`src/rtl/psum_acc_quant.sv`:
```
// Accumulates per-column partial sums over a frame, then rounds, shifts, optionally ReLUs and
// saturates each column to OW bits, presented on a valid/ready output.
module psum_acc_quant #(
    parameter int unsigned COLUMN = 6,
    parameter int unsigned CW     = 16,
    parameter int unsigned AW     = 24,
    parameter int unsigned OW     = 8,
    parameter int unsigned SHW    = 5,
    parameter int unsigned CNTW   = 8
) (
    input  logic                     clk,
    input  logic                     rst_n,
    input  logic [COLUMN*(CW+1)-1:0] psum_i,
    input  logic                     psum_valid,
    input  logic                     psum_last,
    output logic                     psum_ready,
    input  logic [SHW-1:0]           shift,
    input  logic                     relu_en,
    output logic [COLUMN*OW-1:0]     q_o,
    output logic                     q_valid,
    input  logic                     q_ready,
    output logic [CNTW-1:0]          beat_cnt
);

    typedef enum logic [1:0] {StIdle, StAcc, StOut} state_e;

    localparam logic signed [AW:0]   AccMaxW = {2'b00, {(AW-1){1'b1}}};
    localparam logic signed [AW:0]   AccMinW = {2'b11, {(AW-1){1'b0}}};
    localparam logic signed [AW:0]   QMax    = {{(AW-OW+2){1'b0}}, {(OW-1){1'b1}}};
    localparam logic signed [AW:0]   QMin    = {{(AW-OW+2){1'b1}}, {(OW-1){1'b0}}};

    state_e                  state_q, state_d;
    logic signed [AW-1:0]    acc_q [COLUMN];
    logic signed [AW-1:0]    acc_d [COLUMN];
    logic [COLUMN*OW-1:0]    q_q, q_d;
    logic                    q_valid_q, q_valid_d;
    logic                    psum_ready_q, psum_ready_d;
    logic [CNTW-1:0]         beat_cnt_q, beat_cnt_d;

    logic signed [AW:0]      psum_ext [COLUMN];
    logic signed [AW:0]      tot      [COLUMN];
    logic signed [AW-1:0]    sum      [COLUMN];
    logic                    accept, finish;

    // Round half up, arithmetic shift in AW+1 bits, optional ReLU, clamp to OW.
    function automatic logic [OW-1:0] quant(input logic signed [AW-1:0] s_in,
                                            input logic [SHW-1:0] sh, input logic relu);
        logic signed [AW:0] r;
        logic signed [AW:0] half;
        int unsigned        s;
        s = {{(32-SHW){1'b0}}, sh};
        if (s > AW) s = AW;
        r = {s_in[AW-1], s_in};
        if (s != 0) begin
            half = (AW+1)'(1) << (s - 1);
            r    = (r + half) >>> s;
        end
        if (relu && r[AW]) r = '0;
        if (r > QMax) r = QMax;
        else if (r < QMin) r = QMin;
        return r[OW-1:0];
    endfunction

    assign accept = psum_valid & psum_ready_q;

    always_comb begin
        for (int c = 0; c < COLUMN; c++) begin
            psum_ext[c] = (AW+1)'($signed(psum_i[c*(CW+1) +: CW+1]));
            tot[c]      = {acc_q[c][AW-1], acc_q[c]} + psum_ext[c];
            if (state_q == StAcc) begin
                if (tot[c] > AccMaxW)      sum[c] = AccMaxW[AW-1:0];
                else if (tot[c] < AccMinW) sum[c] = AccMinW[AW-1:0];
                else                       sum[c] = tot[c][AW-1:0];
            end else begin
                sum[c] = psum_ext[c][AW-1:0];
            end
        end
    end

    always_comb begin
        state_d    = state_q;
        acc_d      = acc_q;
        q_d        = q_q;
        q_valid_d  = q_valid_q;
        beat_cnt_d = beat_cnt_q;
        finish     = 1'b0;
        unique case (state_q)
            StIdle: begin
                if (accept) begin
                    beat_cnt_d = CNTW'(1);
                    if (psum_last) begin
                        finish = 1'b1;
                    end else begin
                        acc_d   = sum;
                        state_d = StAcc;
                    end
                end
            end
            StAcc: begin
                if (accept) begin
                    beat_cnt_d = (beat_cnt_q == '1) ? beat_cnt_q : beat_cnt_q + CNTW'(1);
                    if (psum_last) finish = 1'b1;
                    else           acc_d  = sum;
                end
            end
            StOut: begin
                if (q_ready) begin
                    q_valid_d = 1'b0;
                    state_d   = StIdle;
                end
            end
            default: state_d = StIdle;
        endcase
        if (finish) begin
            for (int c = 0; c < COLUMN; c++) begin
                q_d[c*OW +: OW] = quant(sum[c], shift, relu_en);
                acc_d[c]        = '0;
            end
            q_valid_d = 1'b1;
            state_d   = StOut;
        end
        psum_ready_d = (state_d != StOut);
    end

    always_ff @(posedge clk or negedge rst_n) begin
        if (!rst_n) begin
            state_q      <= StIdle;
            q_q          <= '0;
            q_valid_q    <= 1'b0;
            psum_ready_q <= 1'b0;
            beat_cnt_q   <= '0;
            for (int c = 0; c < COLUMN; c++) acc_q[c] <= '0;
        end else begin
            state_q      <= state_d;
            acc_q        <= acc_d;
            q_q          <= q_d;
            q_valid_q    <= q_valid_d;
            psum_ready_q <= psum_ready_d;
            beat_cnt_q   <= beat_cnt_d;
        end
    end

    assign q_o        = q_q;
    assign q_valid    = q_valid_q;
    assign psum_ready = psum_ready_q;
    assign beat_cnt   = beat_cnt_q;

endmodule

```
`config.mk`:
```
export PLATFORM = asap7
export DESIGN_NAME = psum_acc_quant
export DESIGN_NICKNAME = d
export VERILOG_FILES = /design/src/rtl/psum_acc_quant.sv
export SDC_FILE = /design/constraint.sdc
export NUM_CORES = 2
export LEC_CHECK = 0
export BUFFER_PORTS_ARGS = -buffer_cell BUFx2_ASAP7_75t_R
export CAP_MARGIN = 20
export CELL_PAD_IN_SITES_DETAIL_PLACEMENT = 1
export CELL_PAD_IN_SITES_GLOBAL_PLACEMENT = 1
export CORE_MARGIN = 2.5
export CORE_UTILIZATION = 51
export CORNER = BC
export DETAILED_ROUTE_END_ITERATION = 12
export HOLD_SLACK_MARGIN = 10.0
export PLACE_DENSITY_LB_ADDON = 0.1
export SLEW_MARGIN = 20
export SYNTH_ARGS = -nofsm -noshare
export SYNTH_HDL_FRONTEND = slang
export SYNTH_SLANG_ARGS = --single-unit
export TNS_END_PERCENT = 10
```
`constraint.sdc`:
```
# times in ps, capacitances in fF
create_clock -name clk -period 1024 [get_ports clk]
set_input_delay 102.4 -clock clk [delete_from_list [all_inputs] [get_ports clk]]
set_output_delay 102.4 -clock clk [all_outputs]
set_load 5 [all_outputs]
```
==> impl_metrics.tcl <==
set metrics [dict create \
    yosys-top-cells-area "DFFASRHQNx1, XNOR2x2, AO21x1" \
    wl_per_cell_um 3.969 \
    synthArstFlopShare_pct 100.0 \
    clk_pin_slew_ps 16 \
    clockRootBuffer "BUFx8" \
    avgSynthCellArea_um2 0.1164 \
    cp_slowest_cell "FAx1" \
    startpoint_type "flop" \
    seqCellArea_um2 77.33 \
    seq_power_share_pct 11.0 \
    grt.total_usage_pct 16.20 \
    hold_viol 0 \
    clock_latency_ps 77 \
    place_congestion 0.6697 \
    grt_pass1_wl_um 36250 \
    grt_pass1_vias 56617 \
    crit_path_max_fanout 8 \
    yosys_warnings 1 \
    p_switching_uw 2673 \
    wl_m3_um 12010 \
    worstMarginPinSlew_ps 236.9 \
    wl_um 25790 \
    rsz0062_at_grt "no" \
    synthCells 6120 \
    finClkSkew_ps 9.777 \
    synth.ff_latch_count 204 \
    clkSinkCount 204 \
    final_core_util_pct 52.48 \
    crit_path_frequent_cell "AO21x1" \
    crit_arrival_ps 998 \
    rrSetupSlack_ps 93 \
    vias 65322 \
    initial_core_util_pct 51.60 \
    ys_seq_area_share_pct 10.86 \
    grt_overflow 0 \
    slew_headroom_pct 25.97 \
    comb_power_share_pct 83.1 \
    cts-buffers-inserted 16 \
    dr.pass1.iters 8 \
    post-route-period-util_pct 90.96 \
    drive_gt1_share_pct 35.99 \
    end_kind "flop" \
    place.port_buffers 170 \
    die_h_um 42.37 \
    n_antenna_cell 0 \
    max_freq_mhz 1074 \
    r2r-end "q_o[37]$_DFFE_PN0P_" \
    ys.flop_type "DFFASRHQNx1" \
    powerDensity_nw_per_um2 7181 \
    ys_types 54 \
    pin_count 171 \
    syn_to_final_growth_pct 1.703 \
    m2_length_um 8842 \
    swShare_pct 51.38 \
    cts_max_level 1 \
    drv_slew 0 \
    fillerInstances 10139 \
    hold_buffers 0 \
    ant_nets 0 \
    internal_power_uw 2528 \
    yosys.cell_count.top_type "AO21x1" \
    avgViaCountPerCell 10.05 \
    cp.required_ps 1090 \
    hp-class "in2async" \
    die_area_um2 1795 \
    synth_top_area_share_pct 10.86 \
    nNetsFinal 6279 \
    maxCapViolCount 0 \
    status "complete, no violations" \
    power_leakage_uw 0.4561 \
    ir_drop_mv 2.269 \
    criticalPathCategory "reg2reg" \
    drc 0 \
    yosys-top-cells-count "AO21x1, AND2x2, BUFx2" \
    cts_tree "built" \
    clockBufferDepth 3 \
    m4_wirelength_um 4086 \
    p_clk_share_pct 5.8 \
    cpPeakStageDelay_ps 66 \
    coreArea_um2 1380 \
    post_cts_resized 0 \
    grt_max_degree 100 \
    dr.first_iter.drc_count 1911 \
    yosysTopAreaCell "DFFASRHQNx1" \
    r2r_start "acc_q[27]$_DFFE_PN0P_" \
    std_cell_rows 137 \
    setup_tns_ps 0 \
    detailed_place_hpwl_um 19280 \
    die_w_um 42.37 \
    cts_setup_buffers 0 \
    total_power_uw 5202 \
    synth.cell_area_um2 712.2 \
    final.min_clock_period_ps 931.4 \
    reg2regPathDepth 35 \
    setup_viol 0 \
    multi_input_area_um2 582.9 \
]
==> logic make-up after synthesis <==
| family | count (synthesis) | synth area share [%] |
|---|---|---|
| flops | 204 | 10.86 |
| other cells | 1 | 0.006141 |
| buf+inv | 844 | 7.335 |
| xor+xnor | 412 | 9.300 |
| compound gates | 2365 | 41.77 |
| fa+ha+maj | 77 | 1.634 |
| simple gates | 2217 | 29.10 |
==> per-layer routing <==
metal	track usage [%]	vias to the layer above	part of all wire (%)
M7	0.009194	-	0
M6	0.3493	0	0.31
M5	2.895	38	3.0
M4	6.715	450	16
M3	32.21	5492	47
M2	36.77	36608	34
M1	-	22734	-
==> area by class of cell <==
cell class              count  share of cell area, %
repair buffers            255                  2.894
flip-flops and latches    204                  10.68
clock inverters             8                 0.1691
tie cells                 204                  1.232
clock buffers              20                 0.7669
well taps                 343                  1.381
inverters                 393                  2.407
multi-input cells        5071                  80.47
==> power groups by stage <==
stage / combinational, µW / clock (µW) / sequential (µW)
final: 4320 / 304 / 573
after global routing: 4450 / 316 / 581
after CTS: 4260 / 307 / 571
after detailed placement: 4260 / 0 / 577
after global placement: 4220 / 0 / 575
after floorplan: 3810 / 0 / 525
==> per-stage QoR <==
| stage | instance area [µm²] | instances | setup WS [ps] | hold WS [ps] |
|---|---|---|---|---|
| after global routing | 724.3 | 6498 | 65.19 | 27.22 |
| after CTS | 724.0 | 6497 | 102.0 | 25.30 |
| after detailed placement | 717.2 | 6469 | 34.97 | 38.77 |
| final | 724.3 | 6498 | 92.57 | 27.17 |
| after floorplan | 721.1 | 6323 | 110.7 | 37.13 |
| after global placement | 717.2 | 6469 | 54.10 | 38.52 |
==> worst max-delay path by stage <==
stage | startpoint | endpoint | cells past startpoint
after global placement | psum_i[71] | q_o[38]$_DFFE_PN0P_ | 36
after floorplan | psum_i[71] | q_o[32]$_DFFE_PN0P_ | 36
after detailed placement | psum_i[71] | q_o[37]$_DFFE_PN0P_ | 36
final | acc_q[27]$_DFFE_PN0P_ | q_o[37]$_DFFE_PN0P_ | 35
after CTS | acc_q[27]$_DFFE_PN0P_ | q_o[37]$_DFFE_PN0P_ | 35
after global routing | acc_q[28]$_DFFE_PN0P_ | q_o[37]$_DFFE_PN0P_ | 35
==> state kept, by name, summed over array words and instances, names as in the netlist <==
name,flops
psum_ready,1
state_q,2
beat_cnt,8
q_valid,1
acc_q,144
q_o,48
==> critical path: cells and delay by family (launching register included) <==
family          cells  cell delay, ps
compound gates     20             434
fa+ha+maj           2              81
buf+inv             3              55
flops               1              56
simple gates       10             288
==> layout by cell type, fill, tap and decap left out, drive strengths merged, types with 181 or more instances in the layout <==
cell and n:
AO21 571, AND2 421, INV 399, NAND2 356
XNOR2 356, AND3 350, OA21 304, BUF 275
OA211 273, OR3 264, NOR2 207, DFFASRHQN 204
TIEHI 204, OR2 181
No activity file was read; power rests on OpenSTA's default activity.
